Note: the PDK is modified. The flow below ran on ASAP7 with modified .lib files, in which the cells' delays, pin capacitances and power were randomly rescaled. The results are therefore not those of the original ASAP7. The other PDK files (.lef, .gds, wire RC) are unchanged.

**src/rtl/stream_mux_rr.sv**
```systemverilog
// stream_mux_rr
//   N-input to 1-output stream multiplexer with a registered output stage.
//   A grant is chosen every cycle among channels whose s_valid is high.
//   The granted word is accepted whenever the output register is empty or
//   is being drained in the same cycle, which gives one word per cycle.
//
//   Compile-time option:
//     STREAM_MUX_RR_EN  defined   -> round-robin arbitration with a pointer
//                       undefined -> fixed priority, lowest index wins
//
//   Handshake: a word moves on any interface when its valid and ready are
//   both high at a rising clk edge; a source holds its valid and data until
//   that edge. s_ready depends on s_valid and m_ready. m_data, m_valid and
//   m_sel come straight from registers.
//
// Ports
//   clk      clock, rising edge
//   rst      asynchronous active-high reset
//   s_data   N*WIDTH input words, channel i at [i*WIDTH +: WIDTH]
//   s_valid  per-channel offer
//   s_ready  per-channel accept, at most one bit set
//   m_data   registered selected word
//   m_valid  m_data holds an unconsumed word
//   m_ready  downstream accepts m_data
//   m_sel    channel index that supplied m_data
module stream_mux_rr #(
  parameter int WIDTH = 8,
  parameter int N     = 4
) (
  input  logic                   clk,
  input  logic                   rst,
  input  logic [N*WIDTH-1:0]     s_data,
  input  logic [N-1:0]           s_valid,
  output logic [N-1:0]           s_ready,
  output logic [WIDTH-1:0]       m_data,
  output logic                   m_valid,
  input  logic                   m_ready,
  output logic [$clog2(N)-1:0]   m_sel
);

  localparam int SW = $clog2(N);

  logic [WIDTH-1:0] r_data;
  logic             r_valid;
  logic [SW-1:0]    r_sel;

  logic             w_load_en;
  logic             w_any;
  logic             w_xfer;
  logic [SW-1:0]    w_grant;
  logic [WIDTH-1:0] w_grant_data;

  // Output register can take a word when empty or when draining this cycle.
  assign w_load_en    = !r_valid || m_ready;
  assign w_any        = |s_valid;
  assign w_xfer       = w_load_en && w_any;
  assign w_grant_data = s_data[int'(w_grant)*WIDTH +: WIDTH];

`ifdef STREAM_MUX_RR_EN
  logic [SW-1:0] r_ptr;
  logic [SW-1:0] w_idx;
  logic          w_found;

  // Search starts at the pointer and wraps modulo N; first valid wins.
  always_comb begin
    w_grant = '0;
    w_found = 1'b0;
    w_idx   = '0;
    for (int k = 0; k < N; k++) begin
      w_idx = SW'((int'(r_ptr) + k) % N);
      if (!w_found && s_valid[w_idx]) begin
        w_found = 1'b1;
        w_grant = w_idx;
      end
    end
  end

  // Pointer moves just past the winner, only on an accepted input word.
  always_ff @(posedge clk or posedge rst) begin
    if (rst) begin
      r_ptr <= '0;
    end else if (w_xfer) begin
      r_ptr <= (w_grant == SW'(N - 1)) ? '0 : w_grant + SW'(1);
    end
  end
`else
  // Fixed priority: scanning downwards leaves the lowest valid index.
  always_comb begin
    w_grant = '0;
    for (int i = N - 1; i >= 0; i--) begin
      if (s_valid[i]) w_grant = SW'(i);
    end
  end
`endif

  // One-hot accept; forced low while reset is asserted.
  always_comb begin
    s_ready = '0;
    if (!rst && w_xfer) s_ready[w_grant] = 1'b1;
  end

  // Output stage: load on accept, clear valid on drain without refill,
  // otherwise hold (covers backpressure).
  always_ff @(posedge clk or posedge rst) begin
    if (rst) begin
      r_data  <= '0;
      r_valid <= 1'b0;
      r_sel   <= '0;
    end else if (w_load_en) begin
      if (w_any) begin
        r_data  <= w_grant_data;
        r_sel   <= w_grant;
        r_valid <= 1'b1;
      end else begin
        r_valid <= 1'b0;
      end
    end
  end

  assign m_data  = r_data;
  assign m_valid = r_valid;
  assign m_sel   = r_sel;

endmodule

```
**config.mk**
```make
export PLATFORM = asap7
export DESIGN_NAME = stream_mux_rr
export DESIGN_NICKNAME = d
export VERILOG_FILES = /design/src/rtl/stream_mux_rr.sv
export SDC_FILE = /design/constraint.sdc
export NUM_CORES = 1
export LEC_CHECK = 0
export ABC_AREA = 1
export BUFFER_PORTS_ARGS = -buffer_cell BUFx2_ASAP7_75t_R
export CAP_MARGIN = 25
export CORE_MARGIN = 1.2
export CORE_UTILIZATION = 30
export CORNER = TC
export CTS_BUF_LIST = BUFx8_ASAP7_75t_R BUFx16f_ASAP7_75t_R
export DETAILED_ROUTE_END_ITERATION = 7
export HOLD_SLACK_MARGIN = 12.0
export PLACE_DENSITY_LB_ADDON = 0.08
export RECOVER_POWER = 100
export SLEW_MARGIN = 5
export SYNTH_ARGS = -nofsm -noshare
export SYNTH_HDL_FRONTEND = slang
export SYNTH_SLANG_ARGS = --single-unit
export TC_NLDM_LIB_FILES = /design/modified/asap7sc7p5t_AO_RVT_TT_nldm_211120.lib /design/modified/asap7sc7p5t_INVBUF_RVT_TT_nldm_220122.lib /design/modified/asap7sc7p5t_OA_RVT_TT_nldm_211120.lib /design/modified/asap7sc7p5t_SIMPLE_RVT_TT_nldm_211120.lib /design/modified/asap7sc7p5t_SEQ_RVT_TT_nldm_220123.lib
```
**constraint.sdc**
```tcl
# times in ps, capacitances in fF
create_clock -name clk -period 260 [get_ports clk]
set_clock_uncertainty 15 [all_clocks]
set_input_delay 52 -clock clk [delete_from_list [all_inputs] [get_ports clk]]
set_output_delay 52 -clock clk [all_outputs]
set_load 1 [all_outputs]
```
**asap7_excerpts/config.mk**
```make
# Excerpt of asap7/config.mk
# A value set with ?= is a default, which the design's own settings replace.
export DONT_USE_CELLS          = *x1p*_ASAP7* *xp*_ASAP7*
export DONT_USE_CELLS          += SDF* ICG*
export IO_PLACER_H             ?= M4
export IO_PLACER_V             ?= M5
export PLACE_DENSITY ?= 0.60
export MIN_ROUTING_LAYER       ?= M2
export MIN_CLK_ROUTING_LAYER   ?= M4
export MAX_ROUTING_LAYER       ?= M7
```
**asap7_excerpts/tech.lef**
```lef
# Excerpt of asap7/lef/asap7_tech_1x_201209.lef
LAYER M1
  TYPE ROUTING ;
  DIRECTION VERTICAL ;
  PITCH 0.036 ;
  WIDTH 0.018 ;
END M1
LAYER M2
  TYPE ROUTING ;
  DIRECTION HORIZONTAL ;
  WIDTH 0.018 ;
  PITCH 0.045 0.036 ;
END M2
LAYER M3
  TYPE ROUTING ;
  DIRECTION VERTICAL ;
  PITCH 0.036 ;
  WIDTH 0.018 ;
END M3
LAYER M4
  TYPE ROUTING ;
  DIRECTION HORIZONTAL ;
  PITCH 0.048 ;
  WIDTH 0.024 ;
END M4
LAYER M5
  TYPE ROUTING ;
  DIRECTION VERTICAL ;
  PITCH 0.048 ;
  WIDTH 0.024 ;
END M5
LAYER M6
  TYPE ROUTING ;
  DIRECTION HORIZONTAL ;
  PITCH 0.064 ;
  WIDTH 0.032 ;
END M6
LAYER M7
  TYPE ROUTING ;
  DIRECTION VERTICAL ;
  PITCH 0.064 ;
  WIDTH 0.032 ;
  TYPE ROUTING ;
  DIRECTION VERTICAL ;
END M7
# Excerpt of asap7/lef/asap7sc7p5t_28_R_1x_220121a.lef
SITE asap7sc7p5t
  CLASS CORE ;
  SIZE 0.054 BY 0.270 ;
END asap7sc7p5t
```
**asap7_excerpts/setRC.tcl**
```tcl
# Excerpt of asap7/setRC.tcl
# Resistance in kohm and capacitance in fF, per um of wire. Final timing uses extracted values instead.
set_layer_rc -layer M2 -resistance 4.62311E-02 -capacitance 1.84542E-01
set_layer_rc -layer M3 -resistance 3.63251E-02 -capacitance 1.53955E-01
set_layer_rc -layer M4 -resistance 2.03083E-02 -capacitance 1.89434E-01
set_layer_rc -layer M5 -resistance 1.93005E-02 -capacitance 1.71593E-01
set_layer_rc -layer M6 -resistance 1.18619E-02 -capacitance 1.76146E-01
set_layer_rc -layer M7 -resistance 1.25311E-02 -capacitance 1.47030E-01
set_wire_rc -signal -resistance 3.23151E-02 -capacitance 1.73323E-01
set_wire_rc -clock -resistance 5.13971E-02 -capacitance 1.44549E-01
```
**asap7_excerpts/modified/cells.lib**
```liberty
/* modified .lib (not the original values) */
/* An excerpt, not the whole library; the values are the modified ones that the flow read. It holds,
   for a selection of cell families, the type with the most instances after synthesis (run 1). Some
   cells of the worst setup path after layout (run 1) are included. Some of that path's arcs have
   their delay table, with only the index points near the path's slews and loads. Where several
   tables fit an arc's edges, the slowest sets its delay; tables that set no delay on this path are
   left out. Further tables are examples, with their first few index points only. Units and nominal
   conditions, the same in each file, are given once. Everything else is left out. */
/* /design/modified/asap7sc7p5t_AO_RVT_TT_nldm_211120.lib (modified) */
library (asap7sc7p5t_AO_RVT_TT_nldm_211120) {
  delay_model : table_lookup;
  capacitive_load_unit (1,ff);
  leakage_power_unit : "1pW";
  time_unit : "1ps";
  voltage_unit : "1V";
  nom_voltage : 0.7;
  lu_table_template (delay_template_7x7_x1) {
    variable_1 : input_net_transition;
    variable_2 : total_output_net_capacitance;
  }
  power_lut_template (power_template_7x7_x1) {
    variable_1 : input_transition_time;
    variable_2 : total_output_net_capacitance;
  }
  cell (AOI211x1_ASAP7_75t_R) {
    area : 0.17496;
    pin (Y) {
      direction : output;
      function : "(!A1 * !B * !C) + (!A2 * !B * !C)";
      timing () {
        related_pin : "B";
        timing_sense : negative_unate;
        timing_type : combinational;
        when : "(!A1 * A2 * !C)";
        cell_fall (delay_template_7x7_x1) {
          index_1 ("10, 20");
          index_2 ("0.72, 1.44");
          values ( \
            "5.47161, 6.81164", \
            "7.18152, 8.71728" \
          );
        }
      }
    }
    pin (A1) {
      direction : input;
      capacitance : 0.772071;
    }
    pin (A2) {
      direction : input;
      capacitance : 0.850755;
    }
    pin (B) {
      direction : input;
      capacitance : 0.827832;
    }
    pin (C) {
      direction : input;
      capacitance : 0.906339;
    }
  }
  cell (AOI21x1_ASAP7_75t_R) {
    area : 0.11664;
    leakage_power () {
      value : 118.072;
    }
    pin (Y) {
      direction : output;
      function : "(!A1 * !B) + (!A2 * !B)";
      internal_power () {
        related_pin : "B";
        when : "(!A1 * !A2)";
        rise_power (power_template_7x7_x1) {
          index_1 ("5, 10");
          index_2 ("0.36, 0.72, 1.44");
          values ( \
            "0.279023, 0.283364, 0.288662", \
            "0.272703, 0.278103, 0.282988" \
          );
        }
      }
    }
    pin (A1) {
      direction : input;
      capacitance : 1.04577;
    }
    pin (A2) {
      direction : input;
      capacitance : 0.905492;
    }
    pin (B) {
      direction : input;
      capacitance : 1.06631;
    }
  }
}
/* /design/modified/asap7sc7p5t_INVBUF_RVT_TT_nldm_220122.lib (modified) */
library (asap7sc7p5t_INVBUF_RVT_TT_nldm_211120) {
  lu_table_template (delay_template_7x7_x1) {
    variable_1 : input_net_transition;
    variable_2 : total_output_net_capacitance;
  }
  power_lut_template (power_template_7x7_x1) {
    variable_1 : input_transition_time;
    variable_2 : total_output_net_capacitance;
  }
  cell (BUFx2_ASAP7_75t_R) {
    area : 0.0729;
    pin (Y) {
      direction : output;
      function : "A";
      timing () {
        related_pin : "A";
        timing_sense : positive_unate;
        timing_type : combinational;
        cell_fall (delay_template_7x7_x1) {
          index_1 ("5, 10, 20");
          index_2 ("1.44, 2.88, 5.76, 11.52");
          values ( \
            "9.78857, 11.4044, 14.1937, 19.3231", \
            "10.6818, 12.3091, 15.0987, 20.2284", \
            "12.6322, 14.2141, 16.9682, 22.152" \
          );
        }
      }
    }
    pin (A) {
      direction : input;
      capacitance : 0.662506;
    }
  }
  cell (BUFx3_ASAP7_75t_R) {
    area : 0.08748;
    leakage_power () {
      value : 112.55;
    }
    pin (Y) {
      direction : output;
      function : "A";
    }
    pin (A) {
      direction : input;
      capacitance : 0.780692;
    }
  }
  cell (INVx1_ASAP7_75t_R) {
    area : 0.04374;
    leakage_power () {
      value : 50.6472;
    }
    pin (Y) {
      direction : output;
      function : "!A";
      timing () {
        related_pin : "A";
        timing_sense : negative_unate;
        timing_type : combinational;
        cell_fall (delay_template_7x7_x1) {
          index_1 ("10, 20, 40");
          index_2 ("0.72, 1.44, 2.88");
          values ( \
            "4.01077, 5.28299, 7.71514", \
            "5.25517, 6.95464, 9.56888", \
            "6.89988, 9.26775, 12.7833" \
          );
        }
      }
      internal_power () {
        related_pin : "A";
        rise_power (power_template_7x7_x1) {
          index_1 ("5, 10");
          index_2 ("0.72, 1.44, 2.88");
          values ( \
            "0.226131, 0.232048, 0.236045", \
            "0.216201, 0.221783, 0.223492" \
          );
        }
      }
    }
    pin (A) {
      direction : input;
      capacitance : 0.787309;
    }
  }
}
/* /design/modified/asap7sc7p5t_OA_RVT_TT_nldm_211120.lib (modified) */
library (asap7sc7p5t_OA_RVT_TT_nldm_211120) {
  lu_table_template (delay_template_7x7_x1) {
    variable_1 : input_net_transition;
    variable_2 : total_output_net_capacitance;
  }
  cell (OAI21x1_ASAP7_75t_R) {
    area : 0.11664;
    leakage_power () {
      value : 109.266;
    }
    pin (Y) {
      direction : output;
      function : "(!A1 * !A2) + (!B)";
      timing () {
        related_pin : "A2";
        timing_sense : negative_unate;
        timing_type : combinational;
        cell_rise (delay_template_7x7_x1) {
          index_1 ("5, 10");
          index_2 ("1.44, 2.88, 5.76");
          values ( \
            "7.24257, 10.3381, 16.4734", \
            "7.9942, 11.1008, 17.2521" \
          );
        }
      }
    }
    pin (A1) {
      direction : input;
      capacitance : 1.31263;
    }
    pin (A2) {
      direction : input;
      capacitance : 1.12395;
    }
    pin (B) {
      direction : input;
      capacitance : 1.47581;
    }
  }
}
/* /design/modified/asap7sc7p5t_SIMPLE_RVT_TT_nldm_211120.lib (modified) */
library (asap7sc7p5t_SIMPLE_RVT_TT_nldm_211120) {
  lu_table_template (delay_template_7x7_x1) {
    variable_1 : input_net_transition;
    variable_2 : total_output_net_capacitance;
  }
  cell (AND2x2_ASAP7_75t_R) {
    area : 0.08748;
    leakage_power () {
      value : 149.786;
    }
    pin (Y) {
      direction : output;
      function : "(A * B)";
      timing () {
        related_pin : "A";
        timing_sense : positive_unate;
        timing_type : combinational;
        cell_rise (delay_template_7x7_x1) {
          index_1 ("5, 10");
          index_2 ("1.44, 2.88, 5.76");
          values ( \
            "12.754, 15.1059, 19.192", \
            "13.5491, 15.8938, 19.9956" \
          );
        }
      }
    }
    pin (A) {
      direction : input;
      capacitance : 0.647657;
    }
    pin (B) {
      direction : input;
      capacitance : 0.705271;
    }
  }
  cell (NAND2x2_ASAP7_75t_R) {
    area : 0.1458;
    pin (Y) {
      direction : output;
      function : "(!A) + (!B)";
      timing () {
        related_pin : "B";
        timing_sense : negative_unate;
        timing_type : combinational;
        cell_rise (delay_template_7x7_x1) {
          index_1 ("10, 20, 40");
          index_2 ("1.44, 2.88");
          values ( \
            "7.30945, 9.47545", \
            "9.55007, 12.0127", \
            "12.7696, 16.0789" \
          );
        }
      }
    }
    pin (A) {
      direction : input;
      capacitance : 1.74907;
    }
    pin (B) {
      direction : input;
      capacitance : 1.85596;
    }
  }
  cell (NAND3x1_ASAP7_75t_R) {
    area : 0.16038;
    leakage_power () {
      value : 70.1916;
    }
    pin (Y) {
      direction : output;
      function : "(!A) + (!B) + (!C)";
    }
    pin (A) {
      direction : input;
      capacitance : 1.17716;
    }
    pin (B) {
      direction : input;
      capacitance : 1.1469;
    }
    pin (C) {
      direction : input;
      capacitance : 1.09928;
    }
  }
  cell (NOR2x1_ASAP7_75t_R) {
    area : 0.08748;
    pin (Y) {
      direction : output;
      function : "(!A * !B)";
      timing () {
        related_pin : "B";
        timing_sense : negative_unate;
        timing_type : combinational;
        cell_rise (delay_template_7x7_x1) {
          index_1 ("20, 40");
          index_2 ("1.44, 2.88, 5.76, 11.52");
          values ( \
            "11.8689, 16.2172, 24.6725, 41.4523", \
            "15.3104, 20.8955, 29.5855, 46.4084" \
          );
        }
      }
    }
    pin (A) {
      direction : input;
      capacitance : 0.951292;
    }
    pin (B) {
      direction : input;
      capacitance : 0.966321;
    }
  }
  cell (NOR2x2_ASAP7_75t_R) {
    area : 0.1458;
    leakage_power () {
      value : 165.767;
    }
    pin (Y) {
      direction : output;
      function : "(!A * !B)";
    }
    pin (A) {
      direction : input;
      capacitance : 1.83425;
    }
    pin (B) {
      direction : input;
      capacitance : 1.94829;
    }
  }
  cell (OR4x1_ASAP7_75t_R) {
    area : 0.10206;
    leakage_power () {
      value : 57.7375;
    }
    pin (Y) {
      direction : output;
      function : "(A) + (B) + (C) + (D)";
      timing () {
        related_pin : "A";
        timing_sense : positive_unate;
        timing_type : combinational;
        cell_rise (delay_template_7x7_x1) {
          index_1 ("5, 10");
          index_2 ("0.72, 1.44");
          values ( \
            "7.82797, 9.60608", \
            "8.81101, 10.5807" \
          );
        }
      }
    }
    pin (A) {
      direction : input;
      capacitance : 0.691563;
    }
    pin (B) {
      direction : input;
      capacitance : 0.640152;
    }
    pin (C) {
      direction : input;
      capacitance : 0.635421;
    }
    pin (D) {
      direction : input;
      capacitance : 0.657989;
    }
  }
  cell (TIEHIx1_ASAP7_75t_R) {
    area : 0.04374;
    leakage_power () {
      value : 0.89437;
    }
    pin (H) {
      direction : output;
      function : "1";
    }
  }
}
/* /design/modified/asap7sc7p5t_SEQ_RVT_TT_nldm_220123.lib (modified) */
library (asap7sc7p5t_SEQ_RVT_TT_nldm_220123) {
  lu_table_template (delay_template_7x7) {
    variable_1 : input_net_transition;
    variable_2 : total_output_net_capacitance;
  }
  power_lut_template (passive_power_template_7x1) {
    variable_1 : input_transition_time;
  }
  cell (DFFASRHQNx1_ASAP7_75t_R) {
    area : 0.37908;
    leakage_power () {
      value : 187.561;
    }
    pin (QN) {
      direction : output;
      function : "IQN";
      timing () {
        related_pin : "CLK";
        timing_sense : non_unate;
        timing_type : rising_edge;
        cell_rise (delay_template_7x7) {
          index_1 ("5, 10");
          index_2 ("0.72, 1.44, 2.88");
          values ( \
            "26.6687, 29.3658, 33.8008", \
            "27.5656, 30.2617, 34.6998" \
          );
        }
      }
    }
    pin (CLK) {
      direction : input;
      capacitance : 0.583253;
      internal_power () {
        when : "(!D * !RESETN * !SETN * !QN)";
        rise_power (passive_power_template_7x1) {
          index_1 ("5, 10, 20");
          values ( \
            "0.477955, 0.472753, 0.464018" \
          );
        }
      }
    }
    pin (D) {
      direction : input;
      capacitance : 0.707716;
    }
    pin (RESETN) {
      direction : input;
      capacitance : 0.932135;
    }
    pin (SETN) {
      direction : input;
      capacitance : 1.36011;
    }
    ff (IQN,IQNN) {
      clear : "!SETN";
      clocked_on : "CLK";
      next_state : "!D";
      preset : "!RESETN";
    }
  }
}
```
The following results are with the modified .lib, not the original.
======== The excerpt's cells in the synthesized netlist (run 1) ========
instances and area
  cell type        number  total area (µm²)
  INVx1            48      2.100
  AOI21x1          32      3.732
  DFFASRHQNx1      11      4.170
  OAI21x1          10      1.166
  AOI211x1         9       1.575
  NAND3x1          8       1.283
  AND2x2           8       0.700
  NAND2x2          4       0.583
  BUFx3            3       0.262
  BUFx2            3       0.219
  OR4x1            2       0.204
  NOR2x2           1       0.146
  TIEHIx1          1       0.044
  other types (8)  11      0.919
  all cells        151     17.102

======== Slew, load and delay along the final worst setup path (run 1) ========
With extracted wires. A load is pins plus wire; the timer also models wire resistance, so a delay can differ from the table's value at that load.
start of the path
  path kind ............................... input to output
  input arrival ........................... 52.0 ps
arc by arc
  cell type  pins     edge in and out  input wire delay (ps)  input transition (ps)  fanout  output load (fF)  cell delay (ps)  output arrival (ps)
  BUFx2      A to Y   fall to fall     0.1                    0.2                    11      10.49             16.8             68.8
  NOR2x1     B to Y   fall to rise     0.5                    22.9                   5       5.12              23.3             92.6
  INVx1      A to Y   rise to fall     0.3                    38.3                   1       1.18              8.2              101.1
  OAI21x1    A2 to Y  fall to rise     0.1                    9.0                    4       3.10              11.3             112.5
  INVx1      A to Y   rise to fall     0.3                    19.1                   2       2.66              9.0              121.7
  NAND2x2    B to Y   fall to rise     0.1                    11.6                   2       1.67              8.0              129.8
  AOI211x1   B to Y   rise to fall     0.1                    13.1                   1       0.70              6.0              135.9
  BUFx2      A to Y   fall to fall     0.1                    14.2                   1       1.26              11.3             147.2
at the end point
  arrival ................................. 147.4 ps
  required time ........................... 193.0 ps
  slack ................................... 45.6 ps

The following results are with the modified .lib, not the original.
==> impl_metrics.yaml, run 1 <==
setup_path:
  critPathLaunchType: "input pin"
  crit_arrival_ps: 147
  crit_fanout: 11
  setup.worst_path.class: "in2out"
  endpoint_kind: "output port"
  required_ps: 193
sta:
  drv_slew: 0
  setup_tns_ps: 0
  whs_ps: 20.6
  setup_violations: 0
  worst_pin_slew_ps: 51.5
  rsz0062_at_grt: "no"
  clock.fmax_mhz: 4660
  fin_ws_ps: 45.6
  final.period_utilization_pct: 82.5
  final.min_clock_period_ps: 214
  slew_headroom_pct: 83.9
  hold_viol_final: 0
cts:
  cts_setup_buffers: 0
  cts_resized: 0
  cts.sinks: 11
  cts_tree: "built"
  cts_root_buf: "BUFx8"
  h-tree-depth: 1
  clockBufferDepth: 2
  cts_inserted_buffers: 3
  clk_latency_ps: 23
  cts.clk_slew.worst_paths_ps: 7
  postCtsHoldBufs: 0
synthesis:
  avgSynthCellArea_um2: 0.113
  ys_types: 21
  ys_dominant_reg_cell: "DFFASRHQNx1"
  ys_seq_area_share_pct: 24.4
  syn-instance-count: 151
  ys_ff_latch: 11
  synth_area_um2: 17.1
  async_flop_share_pct: 100
  netlist.area_leader.share_pct: 24.4
  ys.warnings.count: 1
  yosysTopAreaCell: "DFFASRHQNx1"
  synthTopCellsByArea: "DFFASRHQNx1, AOI21x1, INVx1, AOI211x1, NAND3x1"
power:
  power_density_nw_per_um2: 11900
  ir_worst_vdd_v: 0.00259
  p_leak_nw: 11.0
routing:
  first_iter_violations: 16
  routedWlPerCell_um: 1.49
  vias: 1366
  first_pass_iters: 3
  antenna_left: 0
  drt-total-wl_um: 404
  via_per_inst: 5.04
  drcViolationCount: 0
final_layout:
  fin_cells: 271
  multiInputGateArea_um2: 9.99
  drive_gt1_share_pct: 36.4
  final_nets: 257
  syn2layout_area_growth_pct: 36.9
  diodes: 0
  design_area_um2: 23.4
  seq_area_um2: 4.17
  fillers: 330
grt:
  grt_max_degree: 19
  grt_overflow: 0
  grt.total_usage_pct: 5.38
  first_global_vias: 1413
  grt_pass1_wl_um: 677
floorplanning:
  rows: 27
  core_um2: 54.7
  start_util_pct: 31.3
  die-area_um2: 99.0
  ios: 54
  die_h_um: 9.95
  die-width_um: 9.95
flow_run:
  drv_cap: 0
placed_design:
  post-place-ws_ps: 53.4
  placed_area_um2: 22.9
  placed_cells: 267
  hpwl_um: 337
  portBuffers: 53
  globalplace.congestion: 0.506
status:
  status: "completed"
min_path:
  min_path_type: "reg2reg"
[cell families (layout without fill, tap and decap cells)]
family                 Yosys count  count (layout)  share of synthesized area [%]
other                            1              11                          0.256
AND/OR/NAND/NOR                 28              28                           19.8
buffers and inverters           58             114                           16.6
flip-flops                      11              11                           24.4
AO/OA/AOI/OAI                   53              53                           39.0
[registers in the layout, indices dropped and copies added, names as in the netlist]
| name | flops |
|---|---|
| m_data | 8 |
| m_sel | 2 |
| m_valid | 1 |
[where the power goes]
part           switching, mW  internal (mW)  total [mW]
registers            0.00483         0.0957       0.101
clock network         0.0224         0.0604      0.0828
logic                 0.0471         0.0481      0.0952
total                 0.0744          0.204       0.279
[cells in the mapped netlist, drive strengths merged, types with 2 or more instances]
cell type / number
OAI21: 10
NAND2: 6
INV: 52
OR4: 2
AND2: 8
NAND3: 8
DFFASRHQN: 11
AOI211: 9
AOI21: 32
BUF: 6
[critical path: stages]
cell,delay (ps)
BUFx2,17
NOR2x1,23
INVx1,8
OAI21x1,11
INVx1,9
NAND2x2,8
AOI211x1,6
BUFx2,11
[metrics by stage]
step / util, % / power [mW]
floorplan: - / 0.164
global placement: 41.9 / 0.198
detailed placement: 41.9 / 0.199
CTS: 43.0 / 0.282
global route: 42.8 / 0.289
finish: 42.8 / 0.279
[cell usage in the layout, fill, tap and decap left out, types with 3 or more instances in the layout]
cell type / count
TIEHIx1: 11
OAI21x1: 10
BUFx2: 55
INVx1: 49
BUFx8: 3
AOI21x1: 32
AOI211x1: 9
DFFASRHQNx1: 11
AND2x2: 8
BUFx3: 3
INVx2: 3
NAND2x2: 4
NAND3x1: 8
[worst paths after layout]
| kind | to | cells after the start | from | slack, ps |
|---|---|---|---|---|
| worst min register to register | m_sel[1] | 2 | m_sel[1] | 21 |
| worst min-delay path | m_sel[1] | 2 | m_sel[1] | 21 |
| worst max register to register | m_data[3] | 5 | m_valid | 122 |
| min in group asynchronous | m_sel[1] | 3 | rst | 37 |
| worst max-delay path | s_ready[0] | 8 | s_valid[0] | 46 |
| max in group asynchronous | m_data[0] | 3 | rst | 183 |
[per-layer routing]
layer	vias up	routed length [µm]	track usage (%)	part of all wire, %
M7	-	0	0	0
M6	0	0	0	0
M5	0	24	2.43	5.9
M4	24	39	2.34	9.7
M3	73	165	9.14	41
M2	677	174	12.6	43
M1	592	-	-	-
[cell type report]
| type | instances | area share [%] |
|---|---|---|
| clock buffer | 3 | 2.24 |
| clock inverter | 1 | 0.187 |
| inverter | 52 | 10.1 |
| multi-input combinational | 81 | 42.7 |
| sequential | 11 | 17.8 |
| tap | 54 | 6.72 |
| tie | 11 | 2.05 |
| timing repair buffer | 58 | 18.2 |
No activity file was read; power rests on OpenSTA's default activity.
==> inputs of run 2 (changes only) <==
- clock period: 260 -> 220 ps (I/O delays scaled with it)
The following results are with the modified .lib, not the original.
==> impl_metrics.yaml, run 2 (synthesized netlist as in run 1, its figures left out) <==
placed_design:
  globalplace.congestion: 0.502
  hpwl_um: 344
  portBuffers: 53
  placed_area_um2: 22.9
routing:
  drcViolationCount: 0
  via_per_inst: 5.04
  drt-total-wl_um: 407
  routedWlPerCell_um: 1.50
  antenna_left: 0
  first_pass_iters: 2
  first_iter_violations: 6
  vias: 1365
final_layout:
  design_area_um2: 23.4
  final_nets: 257
  diodes: 0
  largest_register_ffs: 8
  layout.cells.most_common: "BUFx2"
  multiInputGateArea_um2: 9.99
  final_core_util_pct: 42.8
  syn2layout_area_growth_pct: 36.9
  layout_common_cells: "BUFx2, INVx1, AOI21x1, DFFASRHQNx1, TIEHIx1"
  drive_gt1_share_pct: 36.4
  seq_area_um2: 4.17
  fillers: 363
grt:
  first_global_vias: 1426
  grtUsagem3_pct: 9.01
  grt.total_usage_pct: 5.32
  use_m2_pct: 12.3
  grt_pass1_wl_um: 676
  grt_overflow: 0
  grt_max_degree: 19
  use_m4_pct: 2.51
  grt_busiest_layer: "M2"
cts:
  cts_resized: 0
  h-tree-depth: 1
  postCtsHoldBufs: 0
  cts_inserted_buffers: 3
  cts.clk_slew.worst_paths_ps: 7
  clk_latency_ps: 23
  cts_tree: "built"
  cts.sinks: 11
  cts_setup_buffers: 0
  clockBufferDepth: 2
  cts_root_buf: "BUFx8"
setup_path:
  crit_fanout: 11
  required_ps: 161
  crit_arrival_ps: 141
  setup.worst_path.class: "in2out"
  endpoint_kind: "output port"
  critPathLaunchType: "input pin"
power:
  power_density_nw_per_um2: 14100
  ir_worst_vdd_v: 0.00306
  p_leak_nw: 11.0
sta:
  final.min_clock_period_ps: 200
  worst_pin_slew_ps: 53.9
  final.period_utilization_pct: 91.0
  drv_slew: 0
  rsz0062_at_grt: "no"
  slew_headroom_pct: 83.2
  setup_tns_ps: 0
  clock.fmax_mhz: 5000
  setup_violations: 0
  hold_viol_final: 0
  whs_ps: 20.9
floorplanning:
  die-area_um2: 99.0
  die_h_um: 9.95
  die-width_um: 9.95
  start_util_pct: 31.3
  rows: 27
  ios: 54
  core_um2: 54.7
status:
  status: "completed"
flow_run:
  drv_cap: 0
min_path:
  min_path_type: "reg2reg"
run 2: critical path, stage by stage:
cell and delay (ps):
BUFx2 17, NOR2x1 24, INVx1 9, OAI21x1 12
INVx1 9, NAND2x2 8, AOI211x1 6, BUFx2 11
run 2: per-layer routing:
metal  wire length, µm  up-vias
M1                   -      592
M2                 173      682
M3                 168       67
M4                  40       24
M5                  24        0
M6                   0        0
M7                   0        -
run 2: final cells by class:
class                   count  share of cell area [%]
flip-flops and latches     11                    17.8
clock buffers               3                    2.24
well taps                  54                    6.72
multi-input cells          81                    42.7
repair buffers             58                    18.2
inverters                  52                    10.1
tie cells                  11                    2.05
clock inverters             1                   0.187
run 2: path summary, 6_finish.rpt:
| check | cells after the start | slack (ps) | from | end |
|---|---|---|---|---|
| setup / recovery | 8 | 20 | s_valid[0] | s_ready[0] |
| hold / removal | 2 | 21 | m_sel[1] | m_sel[1] |
| setup reg to reg | 5 | 81 | m_valid | m_data[3] |
| hold reg to reg | 2 | 21 | m_sel[1] | m_sel[1] |
| max in group asynchronous | 3 | 151 | rst | m_data[7] |
| min in group asynchronous | 3 | 28 | rst | m_sel[0] |
run 2: power breakdown:
group	total (mW)	switching (mW)	internal, mW	leakage, nW
Sequential	0.119	0.00566	0.113	1.30
Clock	0.0978	0.0265	0.0713	0.419
Combinational	0.113	0.0560	0.0568	9.26
Total	0.329	0.0881	0.241	11.0
run 2: metrics by stage:
| stage | setup WS [ps] | std cells | power, mW |
|---|---|---|---|
| floorplan | 48.0 | 161 | 0.194 |
| global placement | 30.3 | 267 | 0.234 |
| detailed placement | 28.3 | 267 | 0.235 |
| CTS | 28.5 | 271 | 0.334 |
| global route | 14.1 | 271 | 0.341 |
| finish | 19.8 | 271 | 0.329 |
==> inputs of run 3 (changes only) <==
- CORE_MARGIN: 1.2 -> default
The following results are with the modified .lib, not the original.
==> impl_metrics.yaml, run 3 (synthesized netlist as in run 1, its figures left out) <==
status:
  status: "completed"
setup_path:
  endpoint_kind: "output port"
  crit_fanout: 8
  critPathLaunchType: "input pin"
  crit_arrival_ps: 142
  setup.worst_path.class: "in2out"
  required_ps: 161
  r2r_start: "m_valid"
  r2r-end: "m_data[5]"
  reg2reg_slack_ps: 79
  worstRegToRegCells: 5
floorplanning:
  die-area_um2: 91.2
  ios: 54
  start_util_pct: 31.3
  rows: 27
  die_h_um: 9.55
  core_um2: 54.7
  die-width_um: 9.55
power:
  power_frac_seq_pct: 35.8
  swShare_pct: 27.0
  p_sw_mw: 0.0894
  power_density_nw_per_um2: 14100
  power.internal_mw: 0.242
  power_mw: 0.331
  ir_worst_vdd_v: 0.00318
  comb_power_share_pct: 34.2
  pwr-share-clk_pct: 30.0
  p_leak_nw: 11.0
cts:
  cts_resized: 0
  cts_root_buf: "BUFx8"
  cts_setup_buffers: 0
  clockBufferDepth: 2
  cts.sinks: 11
  clk_latency_ps: 23
  cts_inserted_buffers: 3
  cts_tree: "built"
  postCtsHoldBufs: 0
  h-tree-depth: 1
  cts.clk_slew.worst_paths_ps: 7
routing:
  drt-total-wl_um: 399
  dr_wl_m4_um: 40
  via_per_inst: 5.20
  first_iter_violations: 7
  antenna_left: 0
  wl_m2_um: 151
  dr_wl_m3_um: 173
  first_pass_iters: 3
  drcViolationCount: 0
  routedWlPerCell_um: 1.47
  vias: 1415
sta:
  rsz0062_at_grt: "no"
  slew_headroom_pct: 80.2
  setup_tns_ps: 0
  final.min_clock_period_ps: 201
  final.period_utilization_pct: 91.5
  drv_slew: 0
  worst_pin_slew_ps: 63.4
  setup_violations: 0
  hold_viol_final: 0
  clock.fmax_mhz: 4970
  whs_ps: 21.0
grt:
  grt_overflow: 0
  first_global_vias: 1526
  grt.total_usage_pct: 5.87
  grt_max_degree: 17
  grt_pass1_wl_um: 664
final_layout:
  largest_register_ffs: 8
  final_nets: 258
  drive_gt1_share_pct: 36.2
  diodes: 0
  final_core_util_pct: 42.9
  layout.cells.most_common: "BUFx2"
  syn2layout_area_growth_pct: 37.3
  layout_common_cells: "BUFx2, INVx1, AOI21x1, DFFASRHQNx1, TIEHIx1"
placed_design:
  globalplace.congestion: 0.520
  hpwl_um: 336
  portBuffers: 53
min_path:
  min_path_cells: 2
  holdPathEnd: "m_sel[1]"
  min_path_type: "reg2reg"
  hp-start: "m_sel[1]"
flow_run:
  drv_cap: 0
[run 3: cell types whose count changed in the layout (fill, tap and decap cells not counted), sizes merged]
cell / previous run / this run
BUF: 61 / 62
[run 3: final cells by class]
type | count | area [µm²]
clock buffer | 3 | 0.525
fill | 321 | 31.2
timing repair buffer | 59 | 4.34
inverter | 52 | 2.35
sequential | 11 | 4.17
clock inverter | 1 | 0.0437
tie | 11 | 0.481
multi-input combinational | 81 | 9.99
tap | 54 | 1.57
[run 3: per-layer routing]
layer / GRT usage, % / vias up / share of wire (%)
M1: - / 594 / -
M2: 11.7 / 710 / 38
M3: 11.2 / 78 / 43
M4: 2.48 / 33 / 10
M5: 3.50 / 0 / 8.5
M6: 0 / 0 / 0
M7: 0 / - / 0
[run 3: how the worst max path moves through the flow]
stage                      end        from  slack (ps)  cells after the start
global placement    s_ready[0]  s_valid[1]          27                      8
finish              s_ready[0]  s_valid[2]          19                      8
floorplan           s_ready[0]  s_valid[3]          48                      5
detailed placement  s_ready[0]  s_valid[1]          24                      8
CTS                 s_ready[0]  s_valid[1]          24                      8
global route        s_ready[0]  s_valid[2]          12                      8
[run 3: critical path: stages]
cell      delay, ps
BUFx2            10
INVx1             9
NAND2x1          16
OAI21x1          23
INVx1            12
NAND2x2           9
AOI211x1          6
BUFx2            11
[run 3: power by group through the flow]
| stage | clock network, mW | registers [mW] | logic, mW |
|---|---|---|---|
| after global routing | 0.103 | 0.119 | 0.120 |
| after global placement | 0 | 0.120 | 0.115 |
| final | 0.0995 | 0.119 | 0.113 |
| after detailed placement | 0 | 0.120 | 0.116 |
| after floorplan | 0 | 0.119 | 0.0745 |
| after CTS | 0.100 | 0.119 | 0.116 |
[run 3: per-stage QoR]
stage                     setup slack [ps]  instances  cell area [µm²]
after floorplan                       48.0        161             17.5
after global placement                27.0        268             23.0
after detailed placement              24.3        268             23.0
after CTS                             23.9        272             23.6
after global routing                  12.3        272             23.5
final                                 18.7        272             23.5
